### src/rtl/ksa_scheduler.sv
// RC4 key-scheduling stage: permutes the 256-byte S RAM in place using secret_key.
// Optional macro KSA_INIT_EN adds an INIT state that first writes S[n]=n.
module ksa_scheduler #(
  parameter int KEY_BYTES = 3,
  parameter int READ_LAT  = 2
) (
  input  logic                   clk,
  input  logic                   rst_n,
  input  logic                   sig_start,
  input  logic [8*KEY_BYTES-1:0] secret_key,
  input  logic [7:0]             mem_out,
  output logic [7:0]             mem_address,
  output logic [7:0]             mem_data,
  output logic                   wren,
  output logic                   t_done
);

  localparam int KW = (KEY_BYTES > 1) ? $clog2(KEY_BYTES) : 1;
  localparam int WW = (READ_LAT > 1) ? $clog2(READ_LAT) : 1;

  typedef enum logic [3:0] {
    S_IDLE,
`ifdef KSA_INIT_EN
    S_INIT,
`endif
    S_RD_I,
    S_WAIT_I,
    S_CALC_J,
    S_RD_J,
    S_WAIT_J,
    S_WR_I,
    S_WR_J,
    S_INC_I,
    S_DONE
  } state_t;

  state_t          r_state, w_state_next;
  logic [7:0]      r_i, w_i_next;
  logic [7:0]      r_j, w_j_next;
  logic [KW-1:0]   r_k, w_k_next;
  logic [WW-1:0]   r_wait, w_wait_next;
  logic [7:0]      r_si, w_si_next;
  logic [7:0]      r_sj, w_sj_next;
  logic [7:0]      r_mem_address, w_mem_address;
  logic [7:0]      r_mem_data, w_mem_data;
  logic            r_wren, w_wren;
  logic            r_t_done, w_t_done;
  logic [7:0]      w_key [KEY_BYTES];
  logic [7:0]      w_key_byte;

  // Key byte 0 is the most significant byte of secret_key.
  always_comb begin
    for (int k = 0; k < KEY_BYTES; k++) begin
      w_key[k] = secret_key[8*(KEY_BYTES-1-k) +: 8];
    end
    w_key_byte = w_key[r_k];
  end

  // NOTE: every always_comb output gets a default first so no path leaves it unassigned (no latch).
  always_comb begin
    w_state_next = r_state;
    w_i_next     = r_i;
    w_j_next     = r_j;
    w_k_next     = r_k;
    w_wait_next  = r_wait;
    w_si_next    = r_si;
    w_sj_next    = r_sj;

    unique case (r_state)
      S_IDLE: begin
        if (sig_start) begin
          w_i_next    = '0;
          w_j_next    = '0;
          w_k_next    = '0;
          w_wait_next = '0;
`ifdef KSA_INIT_EN
          w_state_next = S_INIT;
`else
          w_state_next = S_RD_I;
`endif
        end
      end
`ifdef KSA_INIT_EN
      S_INIT: begin
        if (r_i == 8'hFF) begin
          w_i_next     = '0;
          w_state_next = S_RD_I;
        end else begin
          w_i_next = r_i + 8'd1;
        end
      end
`endif
      S_RD_I: w_state_next = S_WAIT_I;
      S_WAIT_I: begin
        if (r_wait == WW'(READ_LAT-1)) begin
          w_si_next    = mem_out;
          w_wait_next  = '0;
          w_state_next = S_CALC_J;
        end else begin
          w_wait_next = r_wait + WW'(1);
        end
      end
      S_CALC_J: begin
        w_j_next     = r_j + r_si + w_key_byte;
        w_state_next = S_RD_J;
      end
      S_RD_J: w_state_next = S_WAIT_J;
      S_WAIT_J: begin
        if (r_wait == WW'(READ_LAT-1)) begin
          w_sj_next    = mem_out;
          w_wait_next  = '0;
          w_state_next = S_WR_I;
        end else begin
          w_wait_next = r_wait + WW'(1);
        end
      end
      S_WR_I: w_state_next = S_WR_J;
      S_WR_J: w_state_next = S_INC_I;
      S_INC_I: begin
        if (r_i == 8'hFF) begin
          w_state_next = S_DONE;
        end else begin
          w_i_next     = r_i + 8'd1;
          w_k_next     = (r_k == KW'(KEY_BYTES-1)) ? '0 : r_k + KW'(1);
          w_state_next = S_RD_I;
        end
      end
      S_DONE: if (!sig_start) w_state_next = S_IDLE;
      default: w_state_next = S_IDLE;
    endcase

    // RAM-side outputs are decoded from the next state so the registered
    // values line up with the state that owns them.
    w_mem_address = r_mem_address;
    w_mem_data    = r_mem_data;
    w_wren        = 1'b0;
    w_t_done      = (w_state_next == S_DONE);
    case (w_state_next)
`ifdef KSA_INIT_EN
      S_INIT: begin
        w_mem_address = w_i_next;
        w_mem_data    = w_i_next;
        w_wren        = 1'b1;
      end
`endif
      S_RD_I: w_mem_address = w_i_next;
      S_RD_J: w_mem_address = w_j_next;
      S_WR_I: begin
        w_mem_address = w_i_next;
        w_mem_data    = w_sj_next;
        w_wren        = 1'b1;
      end
      S_WR_J: begin
        w_mem_address = w_j_next;
        w_mem_data    = w_si_next;
        w_wren        = 1'b1;
      end
      default: ;
    endcase
  end

  // NOTE: sequential state uses non-blocking assignments so all registers update together.
  always_ff @(posedge clk or negedge rst_n) begin
    if (!rst_n) begin
      r_state       <= S_IDLE;
      r_i           <= '0;
      r_j           <= '0;
      r_k           <= '0;
      r_wait        <= '0;
      r_si          <= '0;
      r_sj          <= '0;
      r_mem_address <= '0;
      r_mem_data    <= '0;
      r_wren        <= 1'b0;
      r_t_done      <= 1'b0;
    end else begin
      r_state       <= w_state_next;
      r_i           <= w_i_next;
      r_j           <= w_j_next;
      r_k           <= w_k_next;
      r_wait        <= w_wait_next;
      r_si          <= w_si_next;
      r_sj          <= w_sj_next;
      r_mem_address <= w_mem_address;
      r_mem_data    <= w_mem_data;
      r_wren        <= w_wren;
      r_t_done      <= w_t_done;
    end
  end

  assign mem_address = r_mem_address;
  assign mem_data    = r_mem_data;
  assign wren        = r_wren;
  assign t_done      = r_t_done;

endmodule

### config.mk
export PLATFORM = ihp-sg13g2
export DESIGN_NAME = ksa_scheduler
export DESIGN_NICKNAME = d
export VERILOG_FILES = /design/src/rtl/ksa_scheduler.sv
export SDC_FILE = /design/constraint.sdc
export NUM_CORES = 1
export LEC_CHECK = 0
export BUFFER_PORTS_ARGS = -buffer_cell sg13g2_buf_2
export CORE_UTILIZATION = 32
export CTS_CLUSTER_DIAMETER = 100
export CTS_CLUSTER_SIZE = 4
export DETAILED_ROUTE_END_ITERATION = 12
export GPL_ROUTABILITY_DRIVEN = 0
export RECOVER_POWER = 25
export SYNTH_ARGS = -nofsm -noshare
export SYNTH_HDL_FRONTEND = slang
export SYNTH_SLANG_ARGS = --single-unit
### constraint.sdc
create_clock -name clk -period 3.4 [get_ports clk]
set_clock_uncertainty 0.2 [all_clocks]
set_input_delay 0.68 -clock clk [delete_from_list [all_inputs] [get_ports clk]]
set_output_delay 0.68 -clock clk [all_outputs]
set_load 0.01 [all_outputs]
==> results of run 1 <==
[cell families (layout without fill, tap and decap cells)]
family                    Yosys count  count (layout)  share of synthesized area
AOI/OAI and AO/OA                  87              87                      0.149
DFF                                49              49                      0.416
xor gates and xnor gates           25              25                     0.0629
muxes                              23              23                     0.0726
and+or+nand+nor                   162             162                      0.243
buffers and inverters              38             104                     0.0566
[routing by layer]
metal / up-vias / routed length (um) / track usage
Metal3: 57 / 4770 / 0.0805
Metal4: 0 / 285 / 0.00127
Metal5: - / 0 / 0
Metal2: 1262 / 6260 / 0.142
Metal1: 1489 / - / -
[state kept, by name, indices dropped and copies added (netlist names)]
name         count
mem_address      8
mem_data         8
r_i              8
r_j              8
r_k              2
r_si             8
r_state          4
r_wait           1
t_done           1
wren             1
[power by group through the flow]
| stage | sequential [mW] | combinational, mW | clock, mW |
|---|---|---|---|
| global route | 1.23 | 1.23 | 0.264 |
| finish | 1.20 | 1.10 | 0.236 |
| CTS | 1.21 | 1.11 | 0.240 |
| global placement | 1.21 | 1.08 | 0 |
| floorplan | 1.17 | 0.876 | 0 |
| detailed placement | 1.22 | 1.10 | 0 |
[worst max-delay path, delay by kind of cell]
family / cells / cell delay (ps)
buffers and inverters: 2 / 230
multiplexers: 2 / 330
XOR/XNOR: 1 / 140
AND/OR/NAND/NOR: 3 / 520
AO/OA/AOI/OAI: 6 / 790
[synthesized netlist by cell type, types with 2 or more instances]
library cell and n:
dfrbpq_1 49, nand2_1 46, o21ai_1 38, nand3_1 25, buf_1 23, nor2_1 23, a21oi_1 22, mux2_1 22
xnor2_1 18, a22oi_1 17, and2_1 17, nor2b_1 14, nand2b_1 10, inv_1 9, a21o_1 7, xor2_1 7
and3_1 5, nor3_1 5, or2_1 4, a221oi_1 3, buf_2 3, nand4_1 3, nor4_1 3, or3_1 3
nand3b_1 2, or4_1 2
[final cells by class]
class | count | area, sq um | share of cell area
clock inverter | 7 | 38.1 | 0.00602
sequential | 49 | 2400 | 0.379
timing repair buffer | 79 | 664 | 0.105
inverter | 9 | 49.0 | 0.00774
clock buffer | 9 | 131 | 0.0206
multi-input combinational | 297 | 3050 | 0.481
[stage by stage]
stage,instances,cell area (sq um)
floorplan,384,5770
global route,450,6330
detailed placement,434,6160
finish,450,6330
global placement,434,6160
CTS,450,6330
[how the worst max path moves through the flow]
stage                    from              to  slack (ps)  depth (start not counted)
5_1_grt                r_k[0]  mem_address[7]         370                         14
6_report       secret_key[10]  mem_address[7]         620                         14
3_5_place_dp   secret_key[10]  mem_address[7]         370                         14
3_3_place_gp    secret_key[1]  mem_address[7]         500                         14
4_1_cts        secret_key[10]  mem_address[7]         630                         14
2_1_floorplan  secret_key[18]  mem_address[7]         670                         13
==> results.yml, run 1 <==
drt:
  drtAntennaViolNets: 0
  drc: 0
  wl_um: 11300
  dr_total_vias: 2808
  first_iter_violations: 199
  dr.pass1.iters: 4
  detail_route.wl_per_cell_um: 25.1
  via_per_inst: 6.24
setup_path:
  worstSetupStartpointType: "input pin"
  slowest_stage: "nand4_1"
  crit_path_end_kind: "flop"
  max_stage_delay_ps: 250
  crit_top_cell: "a22oi_1"
  worstPathArrival_ps: 2690
  rrSetupSlack_ps: 660
  critPathMaxFanout: 8
  path_cells: "buf_2 > mux2_2 > a22oi_1 > nand4_1 > a22oi_1 > a221oi_1 > buf_1 > and3_1 > a221oi_1 > mux2_1 > nand4_1 > xnor2_1 > a22oi_1 > a21oi_1"
  critical_path_class: "in -> reg"
  required_ps: 3310
  r2r_start: "r_k[0]"
  r2r_end: "mem_address[7]"
  r2r_cells: 14
synthesis:
  syn_area_per_cell_sq_um: 15.0
  netlist_area_sq_um: 5770
  yosys_warnings: 1
  syn-instance-count: 384
  yosysUniqueCellTypes: 30
  synth_top_area_frac: 0.416
  ys.flop_type: "dfrbpq_1"
  synthTopCellsByArea: "dfrbpq_1, mux2_1, o21ai_1, nand2_1, xnor2_1"
  syn-num-nets: 419
  synth-seq-cells: 49
  seq_area_frac_synth: 0.416
  yosys.area.top_type: "dfrbpq_1"
cts:
  cts_setup_buffers: 0
  cts.path.max_buffers: 2
  cts_buffers: 9
  clock-root-buffer: "buf_4"
  clock-sinks: 49
  hold_buffers: 0
  ctsResizeCount: 0
  cts.clk_slew.worst_paths_ps: 50
  htree_levels: 3
  clk_latency_ps: 230
  cts_tree: "done"
floorplanning:
  pin_count: 53
  initial_core_util: 0.326
  die_y_um: 169
  fp-row-count: 35
  dieArea_sq_um: 28700
  core-area_sq_um: 17700
  dieWidth_um: 169
  taps: 0
hold_path:
  min_path_type: "reg -> reg"
  hold_start: "mem_address[6]"
  worst_hold_path.endpoint: "mem_address[6]"
  hold_path_depth: 2
sta:
  worstMarginPinSlew_ps: 357
  holdWs_ps: 86.0
  finalMaxSlewViolations: 0
  setup_viol: 0
  rsz0062_at_grt: "no"
  finalSetupTns_ps: 0
  timing.final.crit_period_ps: 2780
  hold_violations: 0
  drv_fanout: 0
  fmax_mhz: 360
  slew_headroom: 0.858
  worst_slack_ps: 622
  post-route-period-util: 0.817
grt:
  grt_pass1_wl_um: 17900
  grt_start_max_net_pins: 9
  antenna_found_initial: 0
  grt_overflow_total: 0
  grt_usage: 0.0541
  grt_pass1_vias: 2850
power_and_ir_drop:
  clkPwrFrac: 0.093
  swShare: 0.339
  p_switching_mw: 0.862
  comb_power_share: 0.433
  seqPwrFrac: 0.474
  p_per_area_nw_per_um2: 401
  total_power_mw: 2.54
  power.leakage_nw: 733
  p_int_mw: 1.68
  ir_drop_mv: 3.01
layout:
  most-common-layout-cells: "buf_2, dfrbpq_1, nand2_1"
  syn2layout_area_growth_pct: 9.62
  fin_util: 0.357
  layout_commonest_cell: "buf_2"
  nFillCells: 1184
  drive_gt1_frac: 0.133
  nNetsFinal: 480
  antenna_cells: 0
placed_design:
  port-buffer-count: 52
  pre_cts_ws_ps: 370
  dp_hpwl_um: 9120
run:
  maxCapViolCount: 0
outcome:
  status: "finished clean"
No activity file was read; power rests on OpenSTA's default activity.
==> inputs of run 2 (changes only) <==
==> constraint.sdc (replaced) <==
create_clock -name clk -period 2.7 [get_ports clk]
set_clock_uncertainty 0.2 [all_clocks]
set_input_delay 0.54 -clock clk [delete_from_list [all_inputs] [get_ports clk]]
set_output_delay 0.54 -clock clk [all_outputs]
set_load 0.01 [all_outputs]
==> run 2 against run 1 <==
Effect of this change:
- critical path type is now reg -> reg
- worst hold slack gained 2.9 ps
- final cell count grew 1.8%
- combinational power grew 31%
- setup slack lost 510 ps
==> results.yml, run 2 (synthesis gave the netlist of run 1 again) <==
sta:
  timing.final.crit_period_ps: 2590
  fmax_mhz: 386
  worstMarginPinSlew_ps: 361
  post-route-period-util: 0.960
  finalMaxSlewViolations: 0
  drv_fanout: 0
  hold_violations: 0
  setup_viol: 0
  slew_headroom: 0.856
setup_path:
  critPathMaxFanout: 8
  critical_path_class: "reg -> reg"
  crit_path_end_kind: "flop"
  worstSetupStartpointType: "flop"
  required_ps: 2610
  worstPathArrival_ps: 2510
floorplanning:
  fp-row-count: 35
  dieWidth_um: 169
  pin_count: 53
  initial_core_util: 0.326
  dieArea_sq_um: 28700
  core-area_sq_um: 17700
  die_y_um: 169
  taps: 0
hold_path:
  min_path_type: "reg -> reg"
layout:
  layout_commonest_cell: "buf_2"
  nNetsFinal: 488
  fin_util: 0.361
  syn2layout_area_growth_pct: 10.7
  final_area_sq_um: 6390
  drive_gt1_frac: 0.140
  antenna_cells: 0
  most-common-layout-cells: "buf_2, dfrbpq_1, nand2_1"
drt:
  dr.pass1.iters: 4
  drc: 0
  dr_total_vias: 2829
  first_iter_violations: 181
  drtAntennaViolNets: 0
  via_per_inst: 6.18
  wl_um: 11500
  detail_route.wl_per_cell_um: 25.0
grt:
  grt_pass1_wl_um: 18000
  grt_usage: 0.0548
  antenna_found_initial: 0
  grt_pass1_vias: 2780
  grt_start_max_net_pins: 9
  grt_overflow_total: 0
placed_design:
  dpl_cell_area_sq_um: 6220
  dp_hpwl_um: 9220
  port-buffer-count: 52
cts:
  htree_levels: 3
  clock-sinks: 49
  cts_tree: "done"
  clock-root-buffer: "buf_4"
  clk_latency_ps: 240
  cts.clk_slew.worst_paths_ps: 50
  hold_buffers: 0
  cts_buffers: 9
  cts.path.max_buffers: 2
power_and_ir_drop:
  ir_drop_mv: 7.98
  p_per_area_nw_per_um2: 510
  seqPwrFrac: 0.466
  comb_power_share: 0.442
  p_switching_mw: 1.12
  clkPwrFrac: 0.092
  swShare: 0.343
  power.leakage_nw: 736
  p_int_mw: 2.14
outcome:
  status: "finished clean"
run:
  maxCapViolCount: 0
[run 2: worst paths after layout]
check,startpoint,endpoint,slack (ps),depth (start not counted)
worst max register to register,r_k[0],mem_address[7],110,13
worst min register to register,mem_address[6],mem_address[6],90,2
worst min-delay path,mem_address[6],mem_address[6],90,2
max in group asynchronous,rst_n,mem_data[7],1300,3
worst max-delay path,r_k[0],mem_address[7],110,13
min in group asynchronous,rst_n,r_i[0],480,1
[run 2: layout make-up]
type	instances	area, sq um
Inverter	9	49.0
Multi-Input combinational cell	297	3050
Clock buffer	9	131
Fill cell	1158	11300
Sequential cell	49	2400
Clock inverter	7	38.1
Timing Repair Buffer	87	729
[run 2: power by group through the flow]
stage               sequential, mW  clock, mW  combinational, mW
floorplan                     1.47          0               1.10
global placement              1.53          0               1.38
detailed placement            1.53          0               1.42
CTS                           1.52      0.305               1.43
global route                  1.55      0.331               1.60
finish                        1.52      0.300               1.44
[run 2: what timing repair did]
item                                    in CTS  in global routing
resized for setup                            0                  2
endpoints found under the setup margin       0                  3
setup buffers                                0                  1
[run 2: metrics by stage]
step / setup TNS [ps] / hold WS (ps) / total power [mW] / setup WS, ps / std cells
6_report: 0 / 88.8 / 3.26 / 108 / 458
5_1_grt: -22.9 / 102 / 3.49 / -11.6 / 458
4_1_cts: 0 / 90.5 / 3.26 / 92.6 / 457
3_5_place_dp: -146 / 76.9 / 2.96 / -84.4 / 441
3_3_place_gp: 0 / 73.5 / 2.91 / 2.88 / 441
2_1_floorplan: 0 / 87.3 / 2.57 / 108 / 384
[run 2: per-layer routing]
metal	vias up	wire length, um	GRT usage
Metal4	0	292	0.00175
Metal3	49	4760	0.0820
Metal2	1272	6400	0.142
Metal1	1508	-	-
Metal5	-	0	0
[run 2: critical path, cell delays in order (launching register included)]
cell and delay (ps):
dfrbpq_1 210, buf_2 140, mux2_2 210, a22oi_1 100, nand4_1 180, a22oi_1 140
a221oi_1 150, a21o_1 140, a221oi_1 320, mux2_1 180, nand4_1 170, xnor2_1 140
a22oi_1 130, a21oi_1 80
==> inputs of run 3 (changes only) <==
--- a/config.mk
+++ b/config.mk
@@ -5,12 +5,14 @@
 export SDC_FILE = /design/constraint.sdc
 export NUM_CORES = 1
 export LEC_CHECK = 0
+export ABC_AREA = 1
 export BUFFER_PORTS_ARGS = -buffer_cell sg13g2_buf_2
-export CORE_UTILIZATION = 32
+export CORE_UTILIZATION = 50
 export CTS_CLUSTER_DIAMETER = 100
 export CTS_CLUSTER_SIZE = 4
 export DETAILED_ROUTE_END_ITERATION = 12
 export GPL_ROUTABILITY_DRIVEN = 0
+export PLACE_DENSITY = 0.74
 export RECOVER_POWER = 25
 export SYNTH_ARGS = -nofsm -noshare
 export SYNTH_HDL_FRONTEND = slang
==> run 3 against run 2 <==
Effect of this change:
- synthesized cell count is 0.78% lower
- highest routed layer unchanged
- via count shrank 10%
- register-to-register slack gained 490 ps
- first-iteration DRC count is 34% lower
- final area decreased by 7.2%
- critical path depth rose by 8
- largest cell class unchanged
==> results.yml, run 3 <==
cts:
  htree_levels: 3
  cts_setup_buffers: 0
  ctsResizeCount: 0
  clk_latency_ps: 240
  cts_tree: "done"
  cts.clk_slew.worst_paths_ps: 50
  clock-sinks: 49
  cts.path.max_buffers: 2
  cts_buffers: 9
  clock-root-buffer: "buf_4"
  hold_buffers: 0
drt:
  first_iter_violations: 120
  dr.pass1.iters: 4
  via_per_inst: 5.56
  dr_total_vias: 2545
  wl_um: 9820
  detail_route.wl_per_cell_um: 21.4
  drtAntennaViolNets: 0
  drc: 0
setup_path:
  slowest_stage: "dfrbpq_1"
  worstSetupStartpointType: "flop"
  worstPathArrival_ps: 2030
  path_cells: "nor2_2 > buf_1 > nand2_1 > nand3_1 > nand2_1 > nand2_2 > nand2_2 > o21ai_1 > nand2_1 > nand2_2 > nand2_2 > nand2_2 > nand2_2 > nand2_2 > nand2_2 > nand2_1 > nand2_1 > nand3_1 > nand3_1 > nand2_1 > nand2_1"
  setup.worst_path.start: "r_k[0]"
  critPathBufInv: 1
  rrSetupSlack_ps: 600
  critical_path_class: "reg -> reg"
  critPathMaxFanout: 8
  crit_top_cell: "nand2_2"
  crit_path_end_kind: "flop"
  r2r_cells: 21
  r2r_start: "r_k[0]"
  cpLargestDelayFamily: "simple AND/OR/NAND/NOR gates"
  required_ps: 2620
  max_stage_delay_ps: 270
  r2r_end: "mem_address[7]"
synthesis:
  synth_common_cells: "nand2_1, inv_1, dfrbpq_1, o21ai_1, nor2_1"
  syn_area_per_cell_sq_um: 13.9
  synth-compound-area-share: 0.124
  ys.flop_type: "dfrbpq_1"
  synth_top_area_frac: 0.455
  synthTopCellsByArea: "dfrbpq_1, nand2_1, inv_1, o21ai_1, nand3_1"
  yosys.area.top_type: "dfrbpq_1"
  netlist_area_sq_um: 5280
  yosysUniqueCellTypes: 29
  syn-num-nets: 416
  synth-seq-cells: 49
  seq_area_frac_synth: 0.455
  synthXorXnorAreaFrac: 0.0495
  synth_comb_area_leader: "simple AND/OR/NAND/NOR gates"
  synthSimpleGateAreaFrac: 0.274
  synthMostInstantiatedCell: "nand2_1"
  syn-instance-count: 381
  muxShareOfSynthArea: 0.0103
  yosys_warnings: 1
layout:
  drive_gt1_frac: 0.199
  nNetsFinal: 488
  antenna_cells: 0
  most-common-layout-cells: "nand2_1, inv_1, buf_2"
  syn2layout_area_growth_pct: 12.4
  layout_commonest_cell: "nand2_1"
  nFillCells: 553
floorplanning:
  taps: 0
  initial_core_util: 0.525
  fp-row-count: 26
  dieArea_sq_um: 19000
  core-area_sq_um: 10000
  pin_count: 53
  die_y_um: 138
  dieWidth_um: 138
hold_path:
  hold_path_depth: 2
  worst_hold_path.endpoint: "mem_address[2]"
  min_path_type: "reg -> reg"
  hold_start: "mem_address[2]"
grt:
  grt_usage: 0.0733
  grt_start_max_net_pins: 9
  antenna_found_initial: 0
  grt_pass1_wl_um: 15800
  grt_pass1_vias: 2689
  grt_overflow_total: 0
sta:
  timing.final.crit_period_ps: 2100
  drv_fanout: 0
  worstMarginPinSlew_ps: 329
  hold_violations: 0
  worst_slack_ps: 596
  finalSetupTns_ps: 0
  finalMaxSlewViolations: 0
  fmax_mhz: 475
  rsz0062_at_grt: "no"
  slew_headroom: 0.869
  post-route-period-util: 0.779
  setup_viol: 0
run:
  maxCapViolCount: 0
power_and_ir_drop:
  p_switching_mw: 1.12
  power.leakage_nw: 285
  p_per_area_nw_per_um2: 534
  seqPwrFrac: 0.472
  comb_power_share: 0.433
  ir_drop_mv: 8.37
  p_int_mw: 2.05
  swShare: 0.353
  clkPwrFrac: 0.095
placed_design:
  port-buffer-count: 52
  dp_hpwl_um: 7930
  pre_cts_ws_ps: 530
outcome:
  status: "finished clean"
[run 3: cell count changes after synthesis, sizes merged, moves of 10 or more]
cell,delta
mux2,-20
inv,+55
nor2,+10
xnor2,-11
nand2,+51
and2,-17
buf,-24
[run 3: how the worst max path moves through the flow]
stage	to	cells past startpoint
global route	mem_address[7]	21
floorplan	mem_address[7]	19
CTS	mem_address[7]	21
finish	mem_address[7]	21
global placement	mem_address[5]	12
detailed placement	mem_address[7]	20
[run 3: power by group through the flow]
stage          Combinational [mW]  Sequential, mW  Clock [mW]
4_1_cts                      1.38            1.50       0.308
6_report                     1.37            1.50       0.302
5_1_grt                      1.55            1.52       0.341
2_1_floorplan                1.06            1.50           0
3_5_place_dp                 1.37            1.51           0
3_3_place_gp                 1.34            1.51           0
[run 3: cells by family (layout without fill, tap and decap cells)]
logic type             after synthesis  after routing
flip-flops                          49             49
multiplexers                         3              3
AO/OA/AOI/OAI                       68             68
buffers and inverters               69            146
XOR/XNOR                            18             18
AND/OR/NAND/NOR                    174            174
[run 3: cell type report]
cell class                 instances  area [sq um]  area share
timing repair buffer              66           572      0.0963
sequential                        49          2400       0.404
clock inverter                     7          38.1     0.00642
clock buffer                       9           131      0.0220
inverter                          64           388      0.0654
multi-input combinational        263          2410       0.406
[run 3: stage by stage]
step                      power [mW]  cell area [sq um]  cells   util  hold WS (ps)
after floorplan                 2.56               5280    381      -          76.9
after global placement          2.85               5780    442  0.575          91.2
after detailed placement        2.88               5780    442  0.575          94.8
after CTS                       3.18               5950    458  0.592           110
after global routing            3.41               5940    458  0.591           125
final                           3.17               5940    458  0.591           110
[run 3: worst register-to-register path: stages (launching register included)]
cell	delay, ps
dfrbpq_1	270
nor2_2	90
buf_1	190
nand2_1	90
nand3_1	60
nand2_1	90
nand2_2	60
nand2_2	70
o21ai_1	170
nand2_1	100
nand2_2	60
nand2_2	50
nand2_2	50
nand2_2	50
nand2_2	50
nand2_2	50
nand2_1	40
nand2_1	50
nand3_1	60
nand3_1	80
nand2_1	40
nand2_1	40
[run 3: per-layer routing]
layer | up-vias | track usage | wire length [um]
Metal2 | 1107 | 0.171 | 4940
Metal1 | 1402 | - | -
Metal3 | 36 | 0.123 | 4590
Metal5 | - | 0 | 0
Metal4 | 0 | 0.00512 | 284
